[config.mk]
export PLATFORM = asap7
export DESIGN_NAME = r_type_exec_ctrl
export DESIGN_NICKNAME = d
export VERILOG_FILES = /design/src/rtl/r_type_pkg.sv /design/src/rtl/r_type_exec_ctrl_decode.sv /design/src/rtl/r_type_exec_ctrl.sv
export SDC_FILE = /design/constraint.sdc
export NUM_CORES = 1
export LEC_CHECK = 0
export ABC_AREA = 1
export BUFFER_PORTS_ARGS = -buffer_cell BUFx2_ASAP7_75t_R
export CAP_MARGIN = 15
export CORE_UTILIZATION = 40
export CORNER = TC
export DETAILED_ROUTE_END_ITERATION = 6
export PLACE_DENSITY = 0.74
export SLEW_MARGIN = 20
export SYNTH_ARGS = -nofsm -noshare
export SYNTH_HDL_FRONTEND = slang
export SYNTH_SLANG_ARGS = --single-unit
[constraint.sdc]
# times in ps, capacitances in fF
create_clock -name clk -period 280 [get_ports clk]
set_clock_uncertainty 15 [all_clocks]
set_input_delay 28 -clock clk [delete_from_list [all_inputs] [get_ports clk]]
set_output_delay 28 -clock clk [all_outputs]
set_load 1 [all_outputs]
[src/rtl/r_type_pkg.sv]
// Shared encodings, FSM state type and RV32I field helpers for the R-type
// execution controller.
package r_type_pkg;

  localparam logic [6:0] OPC_OP     = 7'b0110011;
  localparam logic [6:0] F7_BASE    = 7'h00;
  localparam logic [6:0] F7_ALT     = 7'h20;
  localparam logic [2:0] F3_SUB_ADD = 3'b000;
  localparam logic [2:0] F3_SRL_SRA = 3'b101;

  typedef enum logic [2:0] {
    IDLE,
    READ,
    EXEC,
    WB,
    ERR
  } state_t;

  function automatic logic [6:0] opcode_of(input logic [31:0] w);
    return w[6:0];
  endfunction

  function automatic logic [4:0] rd_of(input logic [31:0] w);
    return w[11:7];
  endfunction

  function automatic logic [2:0] funct3_of(input logic [31:0] w);
    return w[14:12];
  endfunction

  function automatic logic [4:0] rs1_of(input logic [31:0] w);
    return w[19:15];
  endfunction

  function automatic logic [4:0] rs2_of(input logic [31:0] w);
    return w[24:20];
  endfunction

  function automatic logic [6:0] funct7_of(input logic [31:0] w);
    return w[31:25];
  endfunction

  // Only SUB and SRA may use the alternate funct7 encoding.
  function automatic logic is_legal(input logic [31:0] w);
    logic alt_ok;
    alt_ok = (funct7_of(w) == F7_ALT) &&
             ((funct3_of(w) == F3_SUB_ADD) || (funct3_of(w) == F3_SRL_SRA));
    return (opcode_of(w) == OPC_OP) && ((funct7_of(w) == F7_BASE) || alt_ok);
  endfunction

endpackage

[src/rtl/r_type_exec_ctrl_decode.sv]
// Combinational decode: legality of the incoming word and register fields of
// the latched word.
module r_type_decode
  import r_type_pkg::*;
(
  input  logic [31:0] instr,
  input  logic [31:0] instr_q,
  output logic        legal,
  output logic [4:0]  rs1,
  output logic [4:0]  rs2,
  output logic [4:0]  rd
);

  assign legal = is_legal(instr);
  assign rs1   = rs1_of(instr_q);
  assign rs2   = rs2_of(instr_q);
  assign rd    = rd_of(instr_q);

endmodule

[src/rtl/r_type_exec_ctrl.sv]
// Four-cycle sequencer for one R-type instruction: read operands, drive the
// external ALU, write back rd.
module r_type_exec_ctrl
  import r_type_pkg::*;
#(
  parameter int XLEN    = 32,
  parameter int RADDR_W = 5,
  parameter int CNT_W   = 32
) (
  input  logic               clk,
  input  logic               rst,
  input  logic               flush,
  input  logic               instr_valid,
  output logic               instr_ready,
  input  logic [31:0]        instr,
  output logic [RADDR_W-1:0] rf_raddr1,
  output logic [RADDR_W-1:0] rf_raddr2,
  input  logic [XLEN-1:0]    rf_rdata1,
  input  logic [XLEN-1:0]    rf_rdata2,
  output logic [31:0]        alu_instr,
  output logic [XLEN-1:0]    alu_in1,
  output logic [XLEN-1:0]    alu_in2,
  input  logic [XLEN-1:0]    alu_out,
  output logic               rf_we,
  output logic [RADDR_W-1:0] rf_waddr,
  output logic [XLEN-1:0]    rf_wdata,
  output logic               done,
  output logic               illegal,
  output logic               busy,
  output logic [CNT_W-1:0]   retired_cnt
);

  state_t            state, next;
  logic [31:0]       instr_q;
  logic [XLEN-1:0]   result_q;
  logic              legal;
  logic [4:0]        rs1, rs2, rd;
  logic              accept;

  r_type_decode u_decode (
    .instr   (instr),
    .instr_q (instr_q),
    .legal   (legal),
    .rs1     (rs1),
    .rs2     (rs2),
    .rd      (rd)
  );

  assign instr_ready = (state == IDLE) && !flush && !rst;
  assign accept      = instr_valid && instr_ready;
  assign busy        = (state != IDLE);

  always_ff @(posedge clk) begin
    if (rst) begin
      state       <= IDLE;
      instr_q     <= '0;
      result_q    <= '0;
      retired_cnt <= '0;
    end else begin
      state <= next;
      if (accept)
        instr_q <= instr;
      if (state == EXEC && !flush)
        result_q <= alu_out;
      if (done)
        retired_cnt <= retired_cnt + CNT_W'(1);
    end
  end

  always_comb begin
    next      = state;
    rf_raddr1 = '0;
    rf_raddr2 = '0;
    alu_instr = '0;
    alu_in1   = '0;
    alu_in2   = '0;
    rf_we     = 1'b0;
    rf_waddr  = '0;
    rf_wdata  = '0;
    done      = 1'b0;
    illegal   = 1'b0;
    case (state)
      IDLE: if (accept) next = legal ? READ : ERR;
      READ: begin
        rf_raddr1 = RADDR_W'(rs1);
        rf_raddr2 = RADDR_W'(rs2);
        next      = EXEC;
      end
      EXEC: begin
        alu_instr = instr_q;
        alu_in1   = rf_rdata1;
        alu_in2   = rf_rdata2;
        next      = WB;
      end
      WB: begin
        rf_waddr = RADDR_W'(rd);
        rf_wdata = result_q;
        rf_we    = (rd != '0);
        done     = 1'b1;
        next     = IDLE;
      end
      ERR: begin
        illegal = 1'b1;
        next    = IDLE;
      end
      default: next = IDLE;
    endcase
    // A flush kills the side effects of whatever stage it lands on.
    if (flush && state != IDLE) begin
      next    = IDLE;
      rf_we   = 1'b0;
      done    = 1'b0;
      illegal = 1'b0;
    end
  end

endmodule

After elaboration in Yosys (flattened, before gate mapping). Index checks and enable logic that the tools add are counted.

Register bits: 99. Output and inout bits: 180. Logic and storage cells: 46.

$add $sub $neg: 1. Equality and inequality tests: 8. Muxes and demuxes: 16. Reductions and logical operators: 17.

Operator list (count): $mux W32 (4); $add A32 B1 Y32 const B (1); $mux W5 (3); $eq A7 B6 Y1 const B (2); $pmux W3 S3 (1); $logic_and A1 B1 Y1 (7); $logic_not A7 Y1 (1); $eq A3 B2 Y1 const B (2); $eq A3 B3 Y1 const B (2); $logic_not A3 Y1 (2); $mux W1 (6); $mux W3 (2); $reduce_bool A5 Y1 (1); $eq A3 B1 Y1 const B (1); $reduce_bool A3 Y1 (1); $logic_not A1 Y1 (2); $logic_or A1 B1 Y1 (2); $ne A2 B2 Y1 const B (1); $reduce_or A2 Y1 (1).

Logic depth before layout (Yosys ltp). Gate-level depths: netlist of run 1.

Depth after elaboration: 8. Mapped depth: 10.

By module. A second synthesis of run 1 with hierarchy kept.

Cells, all modules: 736. Area, all modules: 88.428 µm².

By module, submodules not included: r_type_exec_ctrl (instances 1, cells an instance 703, area an instance 85.628 µm², seq. area each 28.868 µm²); r_type_decode (instances 1, cells an instance 33, area an instance 2.799 µm², seq. area each 0.000 µm²).

Worst setup path before layout of run 1. OpenSTA, ideal clock, no wires.

Path type: register to register. From: register state[1]. To: register retired_cnt[25]. Setup time: 20.3 ps. Arrival time: 237.1 ps. Required time: 244.7 ps. Slack: 7.6 ps. Cell stages (with the launch flop): 8. Buffers on the path: 1. Clock period less this slack: 272.4 ps. Cell sequence: DFFHQNx1 > INVx4 > AND4x2 > BUFx12f > AND3x4 > NAND3x1 > AND2x2 > NOR2x2.

Word-level cells in the longest chain between the ends: 3. Elaborated cells on any way between the ends: 5. Those cells by class: 1 x eq/ne; 2 x mux; 2 x reduce/logical.

Ends and longest elaborated chain: from (decl) (RTL line r_type_exec_ctrl.sv:33) `state_t state, next;`; from (signal assigned) (RTL line r_type_exec_ctrl.sv:60) `state <= next;`; $eq A3 B2 Y1 or $reduce_bool A3 Y1 (tied branches) (RTL line r_type_exec_ctrl.sv:82, r_type_exec_ctrl.sv:109); $mux W1 or $logic_and A1 B1 Y1 (tied branches) (RTL line r_type_exec_ctrl.sv:82, r_type_exec_ctrl.sv:109); $mux W1 (*) (RTL line r_type_exec_ctrl.sv:109) `if (flush && state != IDLE) begin`; via done (RTL line r_type_exec_ctrl.sv:27) `output logic done,`; to (signal assigned) (RTL line r_type_exec_ctrl.sv:66) `retired_cnt <= retired_cnt + CNT_W'(1);`; to (decl) (RTL line r_type_exec_ctrl.sv:30) `output logic [CNT_W-1:0] retired_cnt`.

Mark *: on every way through the listed nets, which the timed path passes. The rest lies on a longest branch. A chain may end at the register's enable or synchronous reset.

Worst setup path after layout of run 1.
From: register state[1]. To: output rf_wdata[0].

Word-level cells in the longest chain between the ends: 2.

Ends and longest elaborated chain: $eq A3 B2 Y1 (RTL line r_type_exec_ctrl.sv:82) `case (state)`; $mux W32 (RTL line r_type_exec_ctrl.sv:82); to (decl) (RTL line r_type_exec_ctrl.sv:26) `output logic [XLEN-1:0] rf_wdata,`.

No other way between the ends.

==> metrics, run 1 <==
Yosys reg bits 99; Final Hold Viols 0; detailed-route vias per instance 6.36; Die ar. approximately 270 µm²; worst path cell trace BUFx3 > INVx4 > AND3x4 > BUFx6f > INVx8 > BUFx12f > NOR2x2 > BUFx3; CTS sink count just under 100; Max Cap Viol 0; multi-input logic area roughly 56 µm²; net total in the final layout roughly 1300; Worst path max stage delay ~60 ps; area leader, netlist DFFHQNx1; Power Total 0.792 mW; HP Class input port to flip-flop; fin crit period 324 ps; Worst Setup End Kind output pin; Slowest-stage cell, CP DFFHQNx1; hold_ws 5.15 ps; commonest non-fill, non-tap cell in the layout BUFx2; drt first pass iters 4; row count 53; Synth Instances 691; Root Buffer BUFx4; post-route cell area 141 µm²; ranking of synthesized cells by area DFFHQNx1, NOR2x1, NAND2x1; HP Start instr[17]; R2R setup slack -33 ps; initial core utilization 0.407; status finished with violations; post-route ant nets 0; layout cell share with drive strength beyond 1 0.682; Max-slew headroom 0.592; routed len/inst about 2.2 µm; Synth Area per Inst around 0.12 µm²; DRT M2 WL about 930 µm; Worst-Margin Slew 130 ps; PortBufs slightly above 300; worst path required time 237 ps; Final WS setup -43.7 ps; Via Count 8209; critical path type flip-flop to output pin; # H-tree levels 3; setup TNS -6546 ps; Final HPWL DP 1.78 mm; cell depth of the worst setup path 8; CP startpoint state[1]$_SDFFE_PP0P_; Ys Warns 1; # IOs between 300 and 400; most frequent cells in the layout BUFx2, BUFx3, DFFHQNx1; DRT Wirelength 2.80 mm; Period Utilization, post-route 1.16; top cell type's share of synthesized area 0.344; Crit path arrival time 281 ps; Peak Freq about 3.1 GHz; largest net degree at the start of global routing 81; CP bufs+invs 6; remaining global-route overflow 0; filler cell count 892; Area after DPL around 110 µm²; Area Overhead vs Synth 68.4%; Crit path top cell by count BUFx3; Syn Nets 823; RSZ-0062 raised after global routing yes; Largest delay share family, worst path buffers and inverters; register area share after synthesis 0.344; R2R Path Start state[1]$_SDFFE_PP0P_; clock network latency to the later pin of the worst-skew pair 68 ps; Num CTS Buffers 9; leak pwr roughly 170 nW; die width 16.5 µm; global-route wire length before repair 3.98 mm; Starting DRT DRC Count 74; Setup crit start kind flip-flop; M3 WL between 1 and 1.5 mm; library cells used by synthesis 35; Worst-path clk slew 33 ps; antenna fix cells 0; Core Footprint between 200 and 250 µm²; reg2reg end instr_q[23]$_SDFFE_PP0P_; Seq. cell area 28.9 µm²; total global-route track usage 0.116; violated checks setup timing; hold path cells 4; maximum root-to-sink buffer count 2; final setup fails 217; R2R depth 12; DRC 0; worst vdd ir about 0.0029 V; PwrDens 5600 mW/mm²; vias in the first global route 7777; endpoint of the worst hold path instr_q[17]$_SDFFE_PP0P_; Async SR Flop Fraction 0; M4 wire len 350 µm; CP max FO 8; Post-synth top flop DFFHQNx1; CTS tree built; max-slew violation count 0; post-layout util 0.686; Die Span Y 16.5 µm; synthesized area between 80 and 90 µm²; Placer Congestion around 0.56
[area by class of cell]
| class | instances | area share |
|---|---|---|
| multi-input combinational | 487 | 0.397 |
| timing repair buffer | 517 | 0.337 |
| sequential | 99 | 0.204 |
| inverter | 61 | 0.0232 |
| tap | 106 | 0.0219 |
| clock buffer | 11 | 0.00876 |
| timing repair inverter | 5 | 0.00515 |
| clock inverter | 4 | 0.00289 |
[worst register-to-register path, stage by stage (launching register included)]
cell,delay (ps)
DFFHQNx1,60
BUFx3,23
INVx4,7
BUFx6f,16
BUFx6f,15
BUFx6f,16
NOR2x2,14
INVx5,10
NOR2x2,11
AND2x6,43
INVx8,25
NAND2x1,17
OA211x2,29
[worst max path at each step]
stage                                         to
floorplan           retired_cnt[25]$_SDFFE_PP0P_
global placement                      alu_in1[5]
detailed placement  retired_cnt[12]$_SDFFE_PP0P_
CTS                                   alu_in2[5]
global route                         rf_wdata[0]
finish                               rf_wdata[0]
[per-stage QoR]
step	std cells	worst slack [ps]
CTS	1272	-41.1
floorplan	691	7.57
global placement	1097	5.79
global route	1290	-55.2
finish	1290	-43.7
detailed placement	1097	3.27
[routing by layer]
| metal | up-vias | global-route usage | share of wire |
|---|---|---|---|
| M1 | 3182 | - | - |
| M2 | 4275 | 0.245 | 0.33 |
| M3 | 611 | 0.244 | 0.49 |
| M4 | 141 | 0.0327 | 0.13 |
| M5 | 0 | 0.0410 | 0.049 |
| M6 | 0 | 0 | 0 |
| M7 | - | 0 | 0 |
[registers in the layout, summed over array words and instances (netlist names)]
name and count:
instr_q 32, retired_cnt 32, result_q 32, state 3
[cell usage after synthesis (2+ instances only)]
cell,n
AND2x2,71
AND2x4,2
AND3x1,16
AO21x1,10
AOI21x1,25
BUFx12f,4
BUFx2,31
BUFx3,8
DFFHQNx1,99
INVx1,55
INVx3,2
NAND2x1,102
NAND2x2,8
NAND3x1,6
NOR2x1,130
NOR2x2,9
NOR3x1,3
OA211x2,65
OA21x2,7
OAI21x1,14
OR3x1,7
OR4x1,4
[timing repair]
| item | in CTS | in global routing |
|---|---|---|
| hold buffers | 134 | 1 |
| setup buffers | 14 | 11 |
| endpoints found under the setup margin | 145 | 225 |
| pin swaps | 14 | 24 |
| endpoints found under the hold margin | 74 | 1 |
| gates cloned | 12 | 9 |
| resized for setup | 298 | 122 |
[power by group]
group	switching, mW	internal (mW)
Clock	0.151	0.0888
Sequential	0.0124	0.425
Combinational	0.0468	0.0683
[cell families (layout without fill, tap and decap cells)]
family          count (synthesis)  in the layout  synth area share
compound gates                122            122             0.165
xor+xnor                        2              2           0.00399
buf+inv                       106            598            0.0859
flops                          99             99             0.344
simple gates                  362            363             0.401
(Power assumes the default switching activity.)
==> inputs of run 2 (changes only) <==
CORE_ASPECT_RATIO = 0.8   (was unset)
SKIP_CTS_REPAIR_TIMING = 1   (was unset)
==> run 2 against run 1 <==
  * The run still ends with setup timing unresolved
  * Largest cell class unchanged
  * Sequential share of layout area is 0.77 points higher
  * Clock-buffer cell count is 1 lower
  * Largest power group unchanged
  * Non-clock buffer count is 7 higher
  * Worst setup slack worse by 15 ps
  * Highest routed layer unchanged
==> metrics, run 2 (synthesis gave the netlist of run 1 again) <==
most frequent cells in the layout BUFx2, NOR2x1, DFFHQNx1 (was BUFx2, BUFx3, DFFHQNx1); Largest delay share family, worst path simple AND/OR/NAND/NOR gates (was buffers and inverters); Starting DRT DRC Count 175 (was 74); Worst path max stage delay 73 ps (was 60 ps); routed len/inst 2.11 µm (was 2.17 µm); hold path cells 4 (unchanged); antenna fix cells 0 (unchanged); largest net degree at the start of global routing 81 (unchanged); final setup fails 212 (was 217); Worst Setup End Kind output pin (unchanged); GR Layer Usage M4 0.0658 (was 0.0327); HP Class input port to flip-flop (unchanged); remaining global-route overflow 0 (unchanged); Max Cap Viol 0 (unchanged); Via Count 8112 (was 8209); endpoint of the worst hold path instr_q[15]$_SDFFE_PP0P_ (was instr_q[17]$_SDFFE_PP0P_); R2R setup slack -17 ps (was -33 ps); Layout Cells excl Fill 1284 (was 1290); global-route wire length before repair 3.33 mm (was 3.98 mm); Core Footprint 205 µm² (was 206 µm²); filler cell count 946 (was 892); GRT M2 Usage 0.211 (was 0.245); Die ar. 272 µm² (about the same); PortBufs 311 (unchanged); Period Utilization, post-route 1.21 (was 1.16); HP Start instr[15] (was instr[17]); drt first pass iters 4 (unchanged); Slowest-stage cell, CP DFFHQNx1 (unchanged); DRC 0 (unchanged); Peak Freq 2.95 GHz (was 3.09 GHz); post-route cell area 136 µm² (was 141 µm²); Root Buffer BUFx4 (unchanged); CP bufs+invs 3 (was 6); net total in the final layout 1317 (was 1312); commonest non-fill, non-tap cell in the layout BUFx2 (unchanged); CTS tree built (unchanged); multi-input logic area 52.1 µm² (was 56.2 µm²); Placer Congestion 0.577 (was 0.561); post-layout util 0.665 (was 0.686); CTS sink count 99 (unchanged); Seq. cell area 28.9 µm² (unchanged); M4 wire len 392 µm (was 350 µm); total global-route track usage 0.0946 (was 0.116); worst path required time 237 ps (about the same); Worst-path clk slew 34 ps (was 33 ps); GRT busiest layer M2 (unchanged); DRT Wirelength 2.70 mm (was 2.80 mm); initial core utilization 0.410 (was 0.407); Area Overhead vs Synth 62.3% (was 68.4%); Crit path arrival time 295 ps (was 281 ps); row count 47 (was 53); # H-tree levels 3 (unchanged); clock network latency to the later pin of the worst-skew pair 69 ps (was 68 ps); CP max FO 16 (was 8); maximum root-to-sink buffer count 2 (unchanged); DRT M2 WL 964 µm (was 934 µm); vias in the first global route 6387 (was 7777); worst vdd ir 0.00304 V (was 0.00285 V); PwrDens 6090 mW/mm² (was 5600 mW/mm²); RSZ-0062 raised after global routing yes (unchanged); Final WS setup -58.5 ps (was -43.7 ps); Final Hold Viols 0 (unchanged); layout cell share with drive strength beyond 1 0.638 (was 0.682); # IOs 312 (unchanged); post-route ant nets 0 (unchanged); die width 18.2 µm (was 16.5 µm); Area after DPL 108 µm² (was 109 µm²); R2R Path Start state[0]$_SDFFE_PP0P_ (was state[1]$_SDFFE_PP0P_); worst path cell trace NAND2x2 > NOR2x2 > BUFx3 > BUFx6f > AND2x2 > BUFx2 (was BUFx3 > INVx4 > AND3x4 > BUFx6f > INVx8 > BUFx12f > NOR2x2 > BUFx3); Die Span Y 15.0 µm (was 16.5 µm); violated checks setup timing (unchanged); Num CTS Buffers 9 (unchanged); Worst-Margin Slew 139 ps (was 130 ps); detailed-route vias per instance 6.32 (was 6.36); critical path type flip-flop to output pin (unchanged); M3 Resource Use GR 0.168 (was 0.244); R2R depth 8 (was 12); Setup crit start kind flip-flop (unchanged); Final HPWL DP 1.79 mm (was 1.78 mm); fin crit period 338 ps (was 324 ps); M3 WL 1.25 mm (was 1.37 mm); leak pwr 161 nW (was 173 nW); reg2reg end result_q[18]$_SDFFE_PP0P_ (was instr_q[23]$_SDFFE_PP0P_); Max-slew headroom 0.567 (was 0.592); placed insts 1079 (was 1097); status finished with violations (unchanged); top flop regs instr_q x32, result_q x32, retired_cnt x32 (unchanged); max-slew violation count 0 (unchanged)
==> run 2: changes by cell type in the layout (fill, tap and decap cells not counted), moves of 3 or more <==
cell     before  now
INVx8         5    1
AND2x2       30   40
BUFx2       323  369
NOR2x2       73   27
AND2x4       42   32
BUFx12f      18   15
BUFx3       111   94
NOR2x1       66  112
NAND2x1      74   79
NAND2x2      37   31
BUFx6f       64   45
==> run 2: area by class of cell <==
type	count	area share
Clock buffer	10	0.00995
Clock inverter	6	0.0113
Inverter	61	0.0231
Multi-Input combinational cell	486	0.383
Sequential cell	99	0.212
Tap cell	94	0.0201
Timing Repair Buffer	524	0.337
Timing Repair inverter	4	0.00417
==> run 2: worst max path at each step <==
stage                                           start                            to  depth (start not counted)  slack (ps)
after global routing            state[0]$_SDFFE_PP0P_                   alu_in1[28]                          6         -69
after CTS                       state[2]$_SDFFE_PP0P_                   alu_in1[18]                          5         -75
after floorplan                 state[1]$_SDFFE_PP0P_  retired_cnt[25]$_SDFFE_PP0P_                          7           8
final                           state[0]$_SDFFE_PP0P_                   alu_in1[25]                          6         -58
after global placement          state[2]$_SDFFE_PP0P_      result_q[8]$_SDFFE_PP0P_                          5          10
after detailed placement  retired_cnt[6]$_SDFFE_PP0P_  retired_cnt[27]$_SDFFE_PP0P_                          8           6
==> run 2: per-layer routing <==
layer	part of all wire	vias up
M5	0.037	0
M7	0	-
M1	-	3193
M2	0.36	4170
M3	0.46	619
M4	0.15	130
M6	0	0
==> run 2: tightest hold or removal path, stage by stage <==
cell     delay (ps)
BUFx2            15
BUFx2            17
BUFx2            17
OA211x2          30
==> run 2: stage by stage <==
| stage | total power, mW | TNS, ps | hold slack (ps) | setup WS [ps] |
|---|---|---|---|---|
| floorplan | 0.488 | 0 | 29.7 | 7.57 |
| global placement | 0.519 | 0 | 40.2 | 9.66 |
| detailed placement | 0.520 | 0 | 39.9 | 5.87 |
| CTS | 0.789 | -9176 | -32.9 | -74.9 |
| global route | 0.849 | -9467 | 0.629 | -68.9 |
| finish | 0.830 | -7319 | 4.06 | -58.5 |
==> run 2: power by group <==
part           switching [mW]  internal [mW]  total, mW  leakage [nW]
clock                   0.172          0.112      0.284          2.75
combinational          0.0438         0.0676      0.112           137
sequential            0.00979          0.425      0.434          21.8
total                   0.226          0.604      0.830           161
==> inputs of run 3 (changes only) <==
CTS_BUF_LIST = BUFx4_ASAP7_75t_R BUFx8_ASAP7_75t_R   (was unset)
==> run 3 against run 2 <==
  * The flow still finishes with violations (setup timing)
  * Final area hardly changed
  * Sequential power hardly changed
  * Combinational power hardly changed
  * Worst setup slack better by 1.0 ps
  * Total power is 3.8% lower
  * First-iteration DRC count is 21% lower
  * Worst hold slack better by 1.4 ps
  * Clock power is 12% lower
  * Critical endpoint is now alu_in2[2]
==> metrics, run 3 (synthesis gave the netlist of run 1 again) <==
clock network latency to the later pin of the worst-skew pair 68 ps (was 69 ps); pre-CTS WS 5.87 ps (unchanged); initial core utilization 0.410 (unchanged); Crit path arrival time 294 ps (was 295 ps); filler cell count 958 (was 946); top flop regs instr_q x32, result_q x32, retired_cnt x32 (unchanged); Core Footprint 205 µm² (unchanged); status finished with violations (unchanged); reg2reg end retired_cnt[25]$_SDFFE_PP0P_ (was result_q[18]$_SDFFE_PP0P_); R2R setup slack -16 ps (was -17 ps); Peak Freq 2.96 GHz (was 2.95 GHz); Area Overhead vs Synth 62.2% (was 62.3%); largest net degree at the start of global routing 81 (unchanged); Period Utilization, post-route 1.21 (about the same); worst path required time 237 ps (about the same); Worst path max stage delay 72 ps (was 73 ps); Worst-Margin Slew 127 ps (was 139 ps); detailed-route vias per instance 6.29 (was 6.32); R2R Path Start state[1]$_SDFFE_PP0P_ (was state[0]$_SDFFE_PP0P_); remaining global-route overflow 0 (unchanged); Worst-path clk slew 33 ps (was 34 ps); leak pwr 160 nW (was 161 nW); PwrDens 5860 mW/mm² (was 6090 mW/mm²); antenna fix cells 0 (unchanged); Max Cap Viol 0 (unchanged); endpoint of the worst hold path instr_q[15]$_SDFFE_PP0P_ (unchanged); die width 18.2 µm (unchanged); HP Start instr[15] (unchanged); Max-slew headroom 0.603 (was 0.567); worst path cell trace NAND2x2 > NOR2x2 > BUFx3 > BUFx6f > AND2x2 > BUFx2 (unchanged); hold path cells 4 (unchanged); vias in the first global route 6403 (was 6387); max-slew violation count 0 (unchanged); CP max FO 16 (unchanged); Final HPWL DP 1.79 mm (unchanged); CTS sink count 99 (unchanged); Die Span Y 15.0 µm (unchanged); Final Hold Viols 0 (unchanged); Setup crit start kind flip-flop (unchanged); drt first pass iters 4 (unchanged); total global-route track usage 0.0946 (about the same); violated checks setup timing (unchanged); HP Class input port to flip-flop (unchanged); worst vdd ir 0.00283 V (was 0.00304 V); global-route wire length before repair 3.33 mm (about the same); maximum root-to-sink buffer count 2 (unchanged); DRT Wirelength 2.75 mm (was 2.70 mm); Slowest-stage cell, CP DFFHQNx1 (unchanged); commonest non-fill, non-tap cell in the layout BUFx2 (unchanged); # H-tree levels 3 (unchanged); Placer Congestion 0.577 (unchanged); Power Total 0.798 mW (was 0.830 mW); Die ar. 272 µm² (unchanged); CTS tree built (unchanged); DRC 0 (unchanged); Root Buffer BUFx4 (unchanged); R2R depth 9 (was 8); post-route ant nets 0 (unchanged); Starting DRT DRC Count 139 (was 175); fin crit period 337 ps (was 338 ps); critical path type flip-flop to output pin (unchanged); Final WS setup -57.5 ps (was -58.5 ps); Via Count 8112 (unchanged); layout cell share with drive strength beyond 1 0.642 (was 0.638); Num CTS Buffers 9 (unchanged); setup TNS -7289 ps (was -7319 ps); PortBufs 311 (unchanged); # IOs 312 (unchanged); row count 47 (unchanged); RSZ-0062 raised after global routing yes (unchanged); routed len/inst 2.13 µm (was 2.11 µm); net total in the final layout 1323 (was 1317); most frequent cells in the layout BUFx2, NOR2x1, DFFHQNx1 (unchanged); Worst Setup End Kind output pin (unchanged); final setup fails 212 (unchanged)
run 3: cell types whose count changed in the layout (fill, tap and decap cells not counted), moves of 2 or more:
cell,delta
INVx4,+3
BUFx3,-2
NAND2x1,-2
NAND2x2,+2
BUFx6f,-8
BUFx2,+11
run 3: how the worst max path moves through the flow:
stage                                 from                           end  slack [ps]
2_1_floorplan        state[1]$_SDFFE_PP0P_  retired_cnt[25]$_SDFFE_PP0P_           8
3_3_place_gp         state[2]$_SDFFE_PP0P_      result_q[8]$_SDFFE_PP0P_          10
3_5_place_dp   retired_cnt[6]$_SDFFE_PP0P_  retired_cnt[27]$_SDFFE_PP0P_           6
4_1_cts              state[2]$_SDFFE_PP0P_                   alu_in1[18]         -75
5_1_grt              state[0]$_SDFFE_PP0P_                    alu_in2[0]         -68
6_report             state[0]$_SDFFE_PP0P_                    alu_in2[2]         -57
run 3: metrics by stage:
step	hold slack [ps]	util	instances	cell area (µm²)
2_1_floorplan	29.7	-	691	84.0
3_3_place_gp	40.2	0.529	1079	108
3_5_place_dp	39.9	0.529	1079	108
4_1_cts	-32.9	0.541	1095	111
5_1_grt	1.33	0.665	1290	136
6_report	5.50	0.665	1290	136
run 3: layout make-up:
class,count,area (µm²),share of cell area
multi-input cells,487,52.4,0.385
repair buffers,527,45.8,0.336
flip-flops and latches,99,28.9,0.212
inverters,61,3.15,0.0231
well taps,94,2.74,0.0201
clock inverters,7,1.63,0.0120
clock buffers,9,0.919,0.00674
repair inverters,6,0.773,0.00567
run 3: worst max-delay path: cells and delay by family (launching register included):
family	cells	cell delay [ps]
and+or+nand+nor	3	77
DFF	1	72
buffers and inverters	3	72
run 3: routing by layer:
layer	track usage	routed length, µm	vias to the layer above
M1	-	-	3206
M5	0.0227	91	0
M3	0.168	1290	602
M4	0.0658	407	133
M2	0.211	958	4171
M6	0	0	0
M7	0	0	-
run 3: power by group:
part,leakage (nW),switching [mW],internal (mW)
Sequential,21.8,0.00981,0.425
Combinational,136,0.0446,0.0683
Clock,2.14,0.173,0.0782
